<file path="src/rtl/instr_fetch_if.sv">
// Instruction-memory request/response bus between the fetch stage (master) and
// the instruction memory (slave).
interface instr_fetch_if #(
  parameter int WIDTH = 32
);
  // Handshake: one outstanding request. Req and Addr stay constant from the cycle
  // Req rises until the edge where Rvalid is sampled high. Rdata is valid only with
  // Rvalid, and Rvalid may be high in the very first cycle of a request.
  logic             Imem_Req_o;
  logic [WIDTH-1:0] Imem_Addr_o;
  logic             Imem_Rvalid_i;
  logic [WIDTH-1:0] Imem_Rdata_i;

  modport master (
    output Imem_Req_o,
    output Imem_Addr_o,
    input  Imem_Rvalid_i,
    input  Imem_Rdata_i
  );

  modport slave (
    input  Imem_Req_o,
    input  Imem_Addr_o,
    output Imem_Rvalid_i,
    output Imem_Rdata_i
  );
endinterface

</file>
<file path="src/rtl/instr_fetch.sv">
// RV32I fetch stage: owns PCF, runs the instruction-memory handshake and loads the
// IF/ID register, absorbing decode stalls and execute redirects.
module instr_fetch #(
  parameter int               WIDTH    = 32,
  parameter logic [WIDTH-1:0] RESET_PC = '0
) (
  input  logic              clk,
  input  logic              rst_n,
  input  logic [WIDTH-1:0]  PC_Next_i,
  input  logic              Redirect_i,
  input  logic              Stall_i,
  output logic [WIDTH-1:0]  PC_o,
  instr_fetch_if.master     imem,
  output logic [WIDTH-1:0]  Instr_D_o,
  output logic [WIDTH-1:0]  PC_D_o,
  output logic [WIDTH-1:0]  PC_Plus4_D_o,
  output logic              Valid_D_o,
  output logic [1:0]        dbg_state
);

  typedef enum logic [1:0] {
    BOOT    = 2'd0,
    FETCH   = 2'd1,
    HOLD    = 2'd2,
    DISCARD = 2'd3
  } state_t;

  state_t           state;
  logic             req_q;
  logic [WIDTH-1:0] pcf;
  logic [WIDTH-1:0] fb_instr;
  logic [WIDTH-1:0] fb_pc;
  logic [WIDTH-1:0] tgt;

  assign PC_o             = pcf;
  assign imem.Imem_Addr_o = pcf;
  assign imem.Imem_Req_o  = req_q;
  assign dbg_state        = state;

  always_ff @(posedge clk or negedge rst_n) begin
    if (!rst_n) begin
      state        <= BOOT;
      req_q        <= 1'b0;
      pcf          <= RESET_PC;
      fb_instr     <= '0;
      fb_pc        <= '0;
      tgt          <= '0;
      Instr_D_o    <= '0;
      PC_D_o       <= '0;
      PC_Plus4_D_o <= '0;
      Valid_D_o    <= 1'b0;
    end else begin
      // IF/ID default: flush on redirect, hold on stall, otherwise bubble unless a
      // state branch below writes an instruction (later assignment wins).
      if (Redirect_i || !Stall_i) begin
        Valid_D_o <= 1'b0;
      end

      case (state)
        BOOT: begin
          state <= FETCH;
          req_q <= 1'b1;
        end

        FETCH: begin
          if (imem.Imem_Rvalid_i) begin
            if (Redirect_i) begin
              pcf <= PC_Next_i;
            end else if (!Stall_i) begin
              Instr_D_o    <= imem.Imem_Rdata_i;
              PC_D_o       <= pcf;
              PC_Plus4_D_o <= pcf + WIDTH'(4);
              Valid_D_o    <= 1'b1;
              pcf          <= PC_Next_i;
            end else begin
              fb_instr <= imem.Imem_Rdata_i;
              fb_pc    <= pcf;
              state    <= HOLD;
              req_q    <= 1'b0;
            end
          end else if (Redirect_i) begin
            // Request cannot be withdrawn: remember the target and wait it out.
            tgt   <= PC_Next_i;
            state <= DISCARD;
          end
        end

        HOLD: begin
          if (Redirect_i) begin
            pcf   <= PC_Next_i;
            state <= FETCH;
            req_q <= 1'b1;
          end else if (!Stall_i) begin
            Instr_D_o    <= fb_instr;
            PC_D_o       <= fb_pc;
            PC_Plus4_D_o <= fb_pc + WIDTH'(4);
            Valid_D_o    <= 1'b1;
            pcf          <= PC_Next_i;
            state        <= FETCH;
            req_q        <= 1'b1;
          end
        end

        DISCARD: begin
          if (Redirect_i) begin
            tgt <= PC_Next_i;
          end
          if (imem.Imem_Rvalid_i) begin
            pcf   <= Redirect_i ? PC_Next_i : tgt;
            state <= FETCH;
          end
        end

        default: begin
          state <= BOOT;
          req_q <= 1'b0;
        end
      endcase
    end
  end

endmodule

</file>
<file path="src/flat_wrapper.sv">
// flat-port wrapper written by rule: the top's interface ports become plain ports
module instr_fetch_flat 
#(
  parameter int               WIDTH    = 32,
  parameter logic [WIDTH-1:0] RESET_PC = '0
)
  (clk, rst_n, PC_Next_i, Redirect_i, Stall_i, PC_o, Instr_D_o, PC_D_o, PC_Plus4_D_o, Valid_D_o, dbg_state, imem_Imem_Req_o, imem_Imem_Addr_o, imem_Imem_Rvalid_i, imem_Imem_Rdata_i);
  instr_fetch_if #(.WIDTH(WIDTH)) imem_i ();
  input  logic clk;
  input  logic rst_n;
  input  logic [WIDTH-1:0] PC_Next_i;
  input  logic Redirect_i;
  input  logic Stall_i;
  output logic [WIDTH-1:0] PC_o;
  output logic [WIDTH-1:0] Instr_D_o;
  output logic [WIDTH-1:0] PC_D_o;
  output logic [WIDTH-1:0] PC_Plus4_D_o;
  output logic Valid_D_o;
  output logic [1:0] dbg_state;
  output wire logic [$bits(imem_i.Imem_Req_o)-1:0] imem_Imem_Req_o;
  output wire logic [$bits(imem_i.Imem_Addr_o)-1:0] imem_Imem_Addr_o;
  input wire logic [$bits(imem_i.Imem_Rvalid_i)-1:0] imem_Imem_Rvalid_i;
  input wire logic [$bits(imem_i.Imem_Rdata_i)-1:0] imem_Imem_Rdata_i;
  assign imem_Imem_Req_o = imem_i.Imem_Req_o;
  assign imem_Imem_Addr_o = imem_i.Imem_Addr_o;
  assign imem_i.Imem_Rvalid_i = imem_Imem_Rvalid_i;
  assign imem_i.Imem_Rdata_i = imem_Imem_Rdata_i;
  instr_fetch #(.WIDTH(WIDTH), .RESET_PC(RESET_PC)) u_core (.clk(clk), .rst_n(rst_n), .PC_Next_i(PC_Next_i), .Redirect_i(Redirect_i), .Stall_i(Stall_i), .PC_o(PC_o), .imem(imem_i), .Instr_D_o(Instr_D_o), .PC_D_o(PC_D_o), .PC_Plus4_D_o(PC_Plus4_D_o), .Valid_D_o(Valid_D_o), .dbg_state(dbg_state));
endmodule
</file>
<file path="config.mk">
export PLATFORM = ihp-sg13g2
export DESIGN_NAME = instr_fetch_flat
export DESIGN_NICKNAME = d
export VERILOG_FILES = /design/src/rtl/instr_fetch_if.sv /design/src/rtl/instr_fetch.sv /design/src/flat_wrapper.sv
export SDC_FILE = /design/constraint.sdc
export NUM_CORES = 1
export LEC_CHECK = 0
export BUFFER_PORTS_ARGS = -buffer_cell sg13g2_buf_2
export CAP_MARGIN = 20
export CORE_ASPECT_RATIO = 0.75
export CORE_MARGIN = 20
export CORE_UTILIZATION = 60
export CTS_CLUSTER_DIAMETER = 50
export DETAILED_ROUTE_END_ITERATION = 6
export PLACE_DENSITY_LB_ADDON = 0.05
export SLEW_MARGIN = 30
export SYNTH_ARGS = -nofsm -noshare
export SYNTH_HDL_FRONTEND = slang
export SYNTH_SLANG_ARGS = --single-unit
</file>
<file path="constraint.sdc">
create_clock -name clk -period 3.1 [get_ports clk]
set_input_delay 0 -clock clk [delete_from_list [all_inputs] [get_ports clk]]
set_output_delay 0 -clock clk [all_outputs]
set_load 0.1 [all_outputs]
</file>
==> Yosys cells after proc, flatten, opt, wreduce, memory -nomap -nowiden <==
Index checks and enable logic that the tools add are counted.
{ "op_classes": {"add_sub_neg": 2, "n_mux": 45, "eq_ne": 15, "n_bitwise": 1, "n_reduce_logical": 13} }
{ "op_table": {"columns": ["cell", "count"], "rows": [
  ["32-bit two-way mux", 21],
  ["32-bit one-hot mux with 2 select lines", 4],
  ["32-bit one-hot mux with 3 select lines", 1],
  ["32-bit by 3-bit adder with 32-bit output, second input constant", 2],
  ["2-bit inequality test, second input constant", 8],
  ["2-bit two-way mux", 7],
  ["3-bit inequality test, second input constant", 4],
  ["5-bit AND reduction", 2],
  ["1-bit two-way mux", 9],
  ["2-bit one-hot mux with 4 select lines", 1],
  ["6-bit AND reduction", 1],
  ["3-bit nonzero test", 2],
  ["2-bit == test, second input constant", 2],
  ["4-bit AND reduction", 1],
  ["2-bit nonzero test", 2],
  ["1-bit one-hot mux with 3 select lines", 1],
  ["3-bit AND reduction", 1],
  ["2-bit by 1-bit == test with 1-bit output, second input constant", 1],
  ["2-bit logical NOT", 1],
  ["1-bit one-hot mux with 2 select lines", 1],
  ["2-bit AND reduction", 1],
  ["1-bit logical NOT", 1],
  ["1-bit logical OR", 1],
  ["1-bit inverter", 1]
]} }
{ "totals": {"word_cells": 86, "output_inout_bits": 164, "inputBits": 69, "regBits": 228} }

==> Logic depth before layout (Yosys ltp) <==
Gate-level depths: netlist (run 1).
{ "depth": {"ltp_word": 7, "mapped_depth": 12} }

==> Worst setup path before layout (run 1) <==
Ideal clock, no wire load.
{ "synth_timing": {"path_type": "register to register", "startpoint": "reg u_core.state[0], in the netlist u_core.dbg_state[0]", "endpoint": "reg u_core.PC_Plus4_D_o[0]", "synth_period_minus_slack_ns": 1.862, "arrival_time_ns": 1.736, "stages_incl_launch_ff": 11, "required_ns": 2.974, "slack_ns": 1.238, "n_path_buf": 7, "cell_sequence": "dfrbpq_1 > buf_16 > nand2b_2 > buf_8 > buf_16 > buf_4 > buf_4 > buf_2 > buf_2 > mux2_1 > mux2_1"} }
{ "synth_via": {"elab_chain_len": 3} }
{ "synth_lines": {"columns": ["item", "line_no", "rtl"], "rows": [
  ["start: declaration", "instr_fetch.sv:28", "state_t state;"],
  ["start signal: assignment", "instr_fetch.sv:42", "state <= BOOT;"],
  ["start signal: assignment", "instr_fetch.sv:61", "state <= FETCH;"],
  ["start signal: assignment", "instr_fetch.sv:78", "state <= HOLD;"],
  ["2-bit by 1-bit == test with 1-bit output or 2-bit == test (tied branches)", "instr_fetch.sv:59", "case (state)"],
  ["2-bit inequality test (no source line) or 2-bit nonzero test (tied branches)", null, null],
  ["6-bit AND reduction (no source line)", null, null],
  ["end signal: assignment", "instr_fetch.sv:72", "PC_Plus4_D_o <= pcf + WIDTH'(4);"],
  ["end signal: assignment", "instr_fetch.sv:96", "PC_Plus4_D_o <= fb_pc + WIDTH'(4);"],
  ["end: declaration", "instr_fetch.sv:16", "output logic [WIDTH-1:0] PC_Plus4_D_o,"]
]} }
Several ways; a longest one is shown, not always the timed one.
A chain may end at the register's enable or synchronous reset.

==> Final worst setup path (run 1) <==
{ "layout_timing": {"startpoint": "reg u_core.state[0], in the netlist u_core.dbg_state[0]", "endpoint": "reg u_core.Instr_D_o[4]"} }
{ "layout_via": {"elab_chain_len": 3} }
{ "layout_lines": {"columns": ["item", "line_no", "rtl"], "rows": [
  ["2-bit by 1-bit == test with 1-bit output or 2-bit == test (tied branches)", "instr_fetch.sv:59", null],
  ["2-bit inequality test (no source line) or 2-bit nonzero test (tied branches)", null, null],
  ["6-bit AND reduction (no source line)", null, null],
  ["end signal: assignment", "instr_fetch.sv:70", "Instr_D_o <= imem.Imem_Rdata_i;"],
  ["end signal: assignment", "instr_fetch.sv:94", "Instr_D_o <= fb_instr;"],
  ["end: declaration", "instr_fetch.sv:14", "output logic [WIDTH-1:0] Instr_D_o,"]
]} }
Several ways; a longest one is shown, not always the timed one.

==> impl_metrics.env, run 1 <==
export IMPL_final_min_period_over_clock_period=0.6967
export IMPL_gr_usage_all_layers=0.1079
export IMPL_fraction_of_power_consumed_by_the_clock_network=0.220
export IMPL_top_level_pins=233
export IMPL_worstPathCellList="nand2b_2 -> buf_1 -> buf_1 -> buf_1 -> buf_1 -> buf_1 -> buf_1 -> mux2_1 -> mux2_1"
export IMPL_dominantRegCellSynth="sg13g2_dfrbpq_1"
export IMPL_timing_final_max_slew_violations=0
export IMPL_cts_buffers_inserted=40
export IMPL_syn_cell_area_um2=19500
export IMPL_pwr_density_cell_nw_per_um2=495.9
export IMPL_pre_cts_slack_ns=0.9843
export IMPL_wl_metal4_um=461
export IMPL_clkTransAtPathRegs_ns=0.02
export IMPL_netlist_top_cells_area="sg13g2_dfrbpq_1 (57%), sg13g2_mux2_1 (21%), sg13g2_a21oi_1 (3.3%), sg13g2_buf_1 (2.5%), sg13g2_nand2_1 (2.5%)"
export IMPL_cts_root_to_sink_buffers=3
export IMPL_fp_row_count=40
export IMPL_timing_hold_violations_final=0
export IMPL_dr_pass1_iters=4
export IMPL_core_area_um2=31430
export IMPL_number_of_antenna_violations_at_the_first_check_in_global_routing=0
export IMPL_synth_top_cells_by_count="sg13g2_dfrbpq_1 (226), sg13g2_mux2_1 (226), sg13g2_a21oi_1 (72)"
export IMPL_synth_top_cell_by_area="sg13g2_dfrbpq_1"
export IMPL_worst_endpoint_required_ns=3.26
export IMPL_worst_hold_slack_ns=0.04877
export IMPL_yosys_register_bits=226
export IMPL_multi_input_comb_area_um2=7457
export IMPL_final_seq_area_um2=11070
export IMPL_synth_yosys_warnings=1
export IMPL_postSynthNetCount=991
export IMPL_tritoncts="done"
export IMPL_hp_class="primary input to flop"
export IMPL_run_status="finished, final reports clean"
export IMPL_setup_violations=0
export IMPL_first_global_vias=8508
export IMPL_setup_worst_path_start_class="flop"
export IMPL_slew_headroom=0.6839
export IMPL_rsz0062_at_grt="no"
export IMPL_leakage_nw=661.3
export IMPL_synth_mux_area_frac=0.2103
export IMPL_setup_ws_ns=0.9403
export IMPL_critPathKind="flop to flop"
export IMPL_drtAntennaViolNets=0
export IMPL_syn2layout_area_growth_pct=24.85
export IMPL_sequential_share_of_the_synthesized_area=0.5678
export IMPL_setup_tns_ns=0
export IMPL_worst_endpoint_arrival_ns=2.32
export IMPL_syn_avg_cell_area_um2=21.15
export IMPL_fp_dieArea_um2=48670
export IMPL_main_combinational_cell_family_by_area_after_synthesis="multiplexers"
export IMPL_finalNetCount=1340
export IMPL_grt_first_pass_wirelength_um=61200
export IMPL_insertion_delay_ns=0.29
export IMPL_post_synth_inst_count=922
export IMPL_number_of_vias_in_the_routed_layout=7741
export IMPL_post_synth_top_area_fraction=0.5678
export IMPL_grt_max_degree=9
export IMPL_route_metal3_wl_um=19380
export IMPL_antenna_cells=0
export IMPL_worstMarginPinSlew_ns=0.7925
export IMPL_share_seq_of_total_power=0.463
export IMPL_ctsResizeCount=0
export IMPL_die_height_um=196.1
export IMPL_synth_distinct_cells=33
export IMPL_taps=0
export IMPL_cpMaxStageDelayCell="sg13g2_buf_1"
export IMPL_fraction_of_the_mapped_netlist_area_in_simple_logic_gates=0.09808
export IMPL_drt_wirelength_per_cell_um=31.58
export IMPL_crit_path_max_incr_delay_ns=0.27
export IMPL_port_buffers=232
export IMPL_postLayoutCellArea_um2=24350
export IMPL_dpl_instance_area_um2=21470
export IMPL_totalWireLength_um=40430
export IMPL_synth_xor_xnor_area_share=0.01712
export IMPL_setup_worst_path_end_class="flop"
export IMPL_vdd_ir_drop_max_uv=6299
export IMPL_power_switching_mw=4.201
export IMPL_drc_errors=0
export IMPL_grt_ovfl_total=0
export IMPL_power_combinational_fraction=0.317
export IMPL_die_width_um=248.2
export IMPL_avgViaCountPerCell=6.048
export IMPL_fanout_violations=0
export IMPL_layout_cell_share_with_drive_strength_beyond_1=0.2242
export IMPL_drv_cap=0
export IMPL_p_int_mw=7.872
export IMPL_worstPathMaxFanout=8
export IMPL_maxClockFrequency_ghz=0.4630
export IMPL_synth_compound_area_share=0.05694
export IMPL_clock_sinks=226
export IMPL_num_fill_cells=1201
export IMPL_wl_metal2_um=20580
export IMPL_final_period_minus_worst_setup_slack_ns=2.160
export IMPL_initial_core_util=0.6205
export IMPL_dp_final_hpwl_um=30660
export IMPL_rd_place_congestion=0.5633
export IMPL_timing_clock_skew_ns=0.008908
export IMPL_cts_root_buffer_cell="sg13g2_buf_8"
export IMPL_crit_path_frequent_cell="sg13g2_buf_1"
export IMPL_drt_initial_drc_count=342
export IMPL_power_switching_share=0.3479
export IMPL_cts_htree_levels=3
==> critical path, delay by kind of cell, from the launching register on <==
family	cells	cell delay [ns]
buf+inv	6	1.38
mux	2	0.33
flops	1	0.19
simple gates	1	0.14
==> flip-flops by register name (all words and copies together) (netlist names) <==
name	count
u_core.Valid_D_o	1
u_core.fb_instr	32
u_core.PC_o	32
u_core.fb_pc	32
u_core.PC_Plus4_D_o	32
u_core.Instr_D_o	32
u_core.dbg_state	2
u_core.tgt	32
u_core.imem.Imem_Req_o	1
u_core.PC_D_o	30
==> power by group through the flow <==
| stage | Combinational (mW) | Clock (mW) | Sequential (mW) |
|---|---|---|---|
| 3_5_place_dp | 3.78 | 0 | 5.61 |
| 6_report | 3.83 | 2.65 | 5.59 |
| 3_3_place_gp | 3.76 | 0 | 5.60 |
| 5_1_grt | 3.99 | 2.77 | 5.67 |
| 2_1_floorplan | 1.19 | 0 | 7.31 |
| 4_1_cts | 3.84 | 2.66 | 5.59 |
==> placed cells by master, fill, tap and decap left out, types with 3 or more instances in the layout <==
cell type / count
sg13g2_buf_2: 237
sg13g2_mux2_1: 226
sg13g2_dfrbpq_1: 226
sg13g2_buf_1: 101
sg13g2_a21oi_1: 72
sg13g2_dlygate4sd3_1: 68
sg13g2_nand2_1: 66
sg13g2_and2_1: 49
sg13g2_nor2_1: 46
sg13g2_buf_16: 32
sg13g2_o21ai_1: 30
sg13g2_nand3_1: 19
sg13g2_inv_1: 14
sg13g2_nand4_1: 14
sg13g2_xor2_1: 14
sg13g2_buf_8: 11
sg13g2_xnor2_1: 9
sg13g2_or4_1: 6
sg13g2_a21o_1: 6
sg13g2_a22oi_1: 6
sg13g2_nor2b_1: 5
sg13g2_nand2b_1: 4
sg13g2_a221oi_1: 3
==> final cells by class <==
type                    instances  share of cell area
clock buffers                  43             0.07028
clock inverters                 8            0.002385
inverters                      10            0.002236
multi-input cells             587              0.3063
flip-flops and latches        226              0.4548
repair buffers                406              0.1640
==> repair_timing <==
action / 4_1_cts / 5_1_grt
hold endpoints to repair: 127 / 0
hold buffers: 68 / 0
setup buffers: 0 / 0
==> logic make-up (layout without fill, tap and decap cells) <==
| logic type | Yosys count | count (layout) |
|---|---|---|
| muxes | 226 | 226 |
| DFF | 226 | 226 |
| and+or+nand+nor | 221 | 221 |
| AOI/OAI and AO/OA | 117 | 117 |
| buffers and inverters | 109 | 467 |
| xor gates and xnor gates | 23 | 23 |
==> routing by layer <==
| metal | track usage | share of wire | up-vias |
|---|---|---|---|
| Metal4 | 0 | 0.011 | 2 |
| Metal1 | - | - | 4058 |
| Metal5 | 0 | 0.000025 | - |
| Metal2 | 0.2483 | 0.51 | 3610 |
| Metal3 | 0.1888 | 0.48 | 71 |
==> path summary, 6_finish.rpt <==
path	startpoint	to	slack, ns	cells past startpoint
min in group asynchronous	rst_n	u_core.PC_D_o[16]$_DFFE_PN0P_	0.37	2
max in group asynchronous	rst_n	u_core.PC_D_o[2]$_DFFE_PN0P_	1.76	6
min	Stall_i	u_core.dbg_state[0]$_DFFE_PN0P_	0.05	3
min reg2reg	u_core.PC_Plus4_D_o[18]$_DFFE_PN0P_	u_core.PC_Plus4_D_o[18]$_DFFE_PN0P_	0.28	2
max reg2reg	u_core.dbg_state[0]$_DFFE_PN0P_	u_core.Instr_D_o[4]$_DFFE_PN0P_	0.94	9
max	u_core.dbg_state[0]$_DFFE_PN0P_	u_core.Instr_D_o[4]$_DFFE_PN0P_	0.94	9
==> stage by stage <==
| stage | instances | power [mW] | util |
|---|---|---|---|
| 2_1_floorplan | 922 | 8.498 | - |
| 3_3_place_gp | 1161 | 9.356 | 0.6831 |
| 3_5_place_dp | 1161 | 9.393 | 0.6831 |
| 4_1_cts | 1280 | 12.10 | 0.7747 |
| 5_1_grt | 1280 | 12.43 | 0.7747 |
| 6_report | 1280 | 12.07 | 0.7747 |
(Power assumes the default switching activity.)
==> run 2, diff against run 1 <==
- CORE_UTILIZATION: 60 -> 55
- clock period: 3.1 -> 2.19 ns (I/O delays scaled with it)
==> impl_metrics.env, run 2 (same netlist as run 1, synthesis figures left out) <==
export IMPL_ctsResizeCount=0
export IMPL_drv_cap=0
export IMPL_avgViaCountPerCell=5.978
export IMPL_slew_headroom=0.7616
export IMPL_vdd_ir_drop_max_uv=5638
export IMPL_drt_initial_drc_count=341
export IMPL_setup_worst_path_end_class="flop"
export IMPL_drc_errors=0
export IMPL_die_height_um=203.1
export IMPL_worstMarginPinSlew_ns=0.5978
export IMPL_clkTransAtPathRegs_ns=0.03
export IMPL_setup_tns_ns=0
export IMPL_drtAntennaViolNets=0
export IMPL_timing_clock_skew_ns=0.009008
export IMPL_hp_class="primary input to flop"
export IMPL_syn2layout_area_growth_pct=26.35
export IMPL_cts_root_to_sink_buffers=3
export IMPL_antenna_cells=0
export IMPL_r2r_start="u_core.dbg_state[0]$_DFFE_PN0P_"
export IMPL_worst_endpoint_required_ns=2.35
export IMPL_grt_ovfl_total=0
export IMPL_layout_cell_share_with_drive_strength_beyond_1=0.2343
export IMPL_min_from="Stall_i"
export IMPL_drt_wirelength_per_cell_um=31.08
export IMPL_number_of_antenna_violations_at_the_first_check_in_global_routing=0
export IMPL_dp_final_hpwl_um=30880
export IMPL_rsz0062_at_grt="no"
export IMPL_cts_root_buffer_cell="sg13g2_buf_8"
export IMPL_maxClockFrequency_ghz=0.5249
export IMPL_worst_hold_slack_ns=0.04286
export IMPL_fanout_violations=0
export IMPL_top_level_pins=233
export IMPL_critPathKind="flop to flop"
export IMPL_cts_buffers_inserted=41
export IMPL_grt_first_pass_wirelength_um=61630
export IMPL_fp_row_count=42
export IMPL_gr_usage_all_layers=0.1011
export IMPL_pwr_density_cell_nw_per_um2=699.7
export IMPL_hold_buffers=67
export IMPL_grt_max_degree=9
export IMPL_fp_dieArea_um2=52270
export IMPL_rd_place_congestion=0.5446
export IMPL_taps=0
export IMPL_first_global_vias=8474
export IMPL_setup_worst_path_start_class="flop"
export IMPL_final_period_minus_worst_setup_slack_ns=1.905
export IMPL_final_min_period_over_clock_period=0.8700
export IMPL_post_cts_setup_buffer_count=0
export IMPL_pre_cts_slack_ns=0.2643
export IMPL_cp_startpoint="u_core.dbg_state[0]$_DFFE_PN0P_"
export IMPL_core_area_um2=34440
export IMPL_port_buffers=232
export IMPL_clock_sinks=226
export IMPL_cts_htree_levels=3
export IMPL_place_detailed_instances=1179
export IMPL_run_status="finished, final reports clean"
export IMPL_worst_endpoint_arrival_ns=2.07
export IMPL_layoutNonFillerInstCount=1302
export IMPL_finalNetCount=1358
export IMPL_setup_violations=0
export IMPL_post_layout_total_power_mw=17.24
export IMPL_totalWireLength_um=40460
export IMPL_mostFrequentLayoutCells="sg13g2_buf_2 (248), sg13g2_mux2_1 (226), sg13g2_dfrbpq_1 (226)"
export IMPL_timing_hold_violations_final=0
export IMPL_timing_final_max_slew_violations=0
export IMPL_leakage_nw=820.1
export IMPL_insertion_delay_ns=0.29
export IMPL_dr_pass1_iters=4
export IMPL_die_width_um=257.4
export IMPL_number_of_vias_in_the_routed_layout=7784
export IMPL_tritoncts="done"
export IMPL_initial_core_util=0.5661
export IMPL_layout_cells_most_common="sg13g2_buf_2"
export IMPL_worstPathMaxFanout=8
export IMPL_setup_ws_ns=0.2847
-- run 2: layout make-up --
cell class	count	area [µm²]
clock buffer	46	1804
multi-input combinational	587	7457
inverter	10	54.43
fill	1509	9807
sequential	226	11070
clock inverter	10	59.88
timing repair buffer	423	4191
-- run 2: through the flow --
step                      area [µm²]    util
after floorplan                19500       -
after global placement         21680  0.6294
after detailed placement       21680  0.6294
after CTS                      24640  0.7153
after global routing           24640  0.7153
final                          24640  0.7153
-- run 2: critical path, cell delays in order, from the launching register on --
cell and delay [ns]:
sg13g2_dfrbpq_1 0.20, sg13g2_nand2b_2 0.14, sg13g2_buf_1 0.16, sg13g2_buf_1 0.13, sg13g2_mux2_1 0.16, sg13g2_and4_1 0.28, sg13g2_nand4_1 0.39, sg13g2_or4_1 0.28
sg13g2_nand4_1 0.05
-- run 2: routing by layer --
metal,global-route usage,wire length [µm],vias up
Metal5,0,0,-
Metal4,0,387,0
Metal3,0.1634,18270,78
Metal2,0.2490,21800,3615
Metal1,-,-,4091
-- run 2: power breakdown --
group	total (mW)	switching (mW)	internal (mW)
Clock	3.91	1.28	2.64
Combinational	5.45	4.05	1.39
Sequential	7.88	0.619	7.26
Total	17.2	5.95	11.3
-- run 2: worst paths after layout --
path                                                       end  depth (start not counted)  slack, ns
min reg2reg                 u_core.PC_Plus4_D_o[7]$_DFFE_PN0P_                          2       0.28
max in group asynchronous           u_core.tgt[24]$_DFFE_PN0P_                          4       1.42
min in group asynchronous       u_core.fb_instr[4]$_DFFE_PN0P_                          2       0.14
min                            u_core.dbg_state[0]$_DFFE_PN0P_                          3       0.04
max                        u_core.PC_Plus4_D_o[25]$_DFFE_PN0P_                          8       0.28
max reg2reg                u_core.PC_Plus4_D_o[25]$_DFFE_PN0P_                          8       0.28
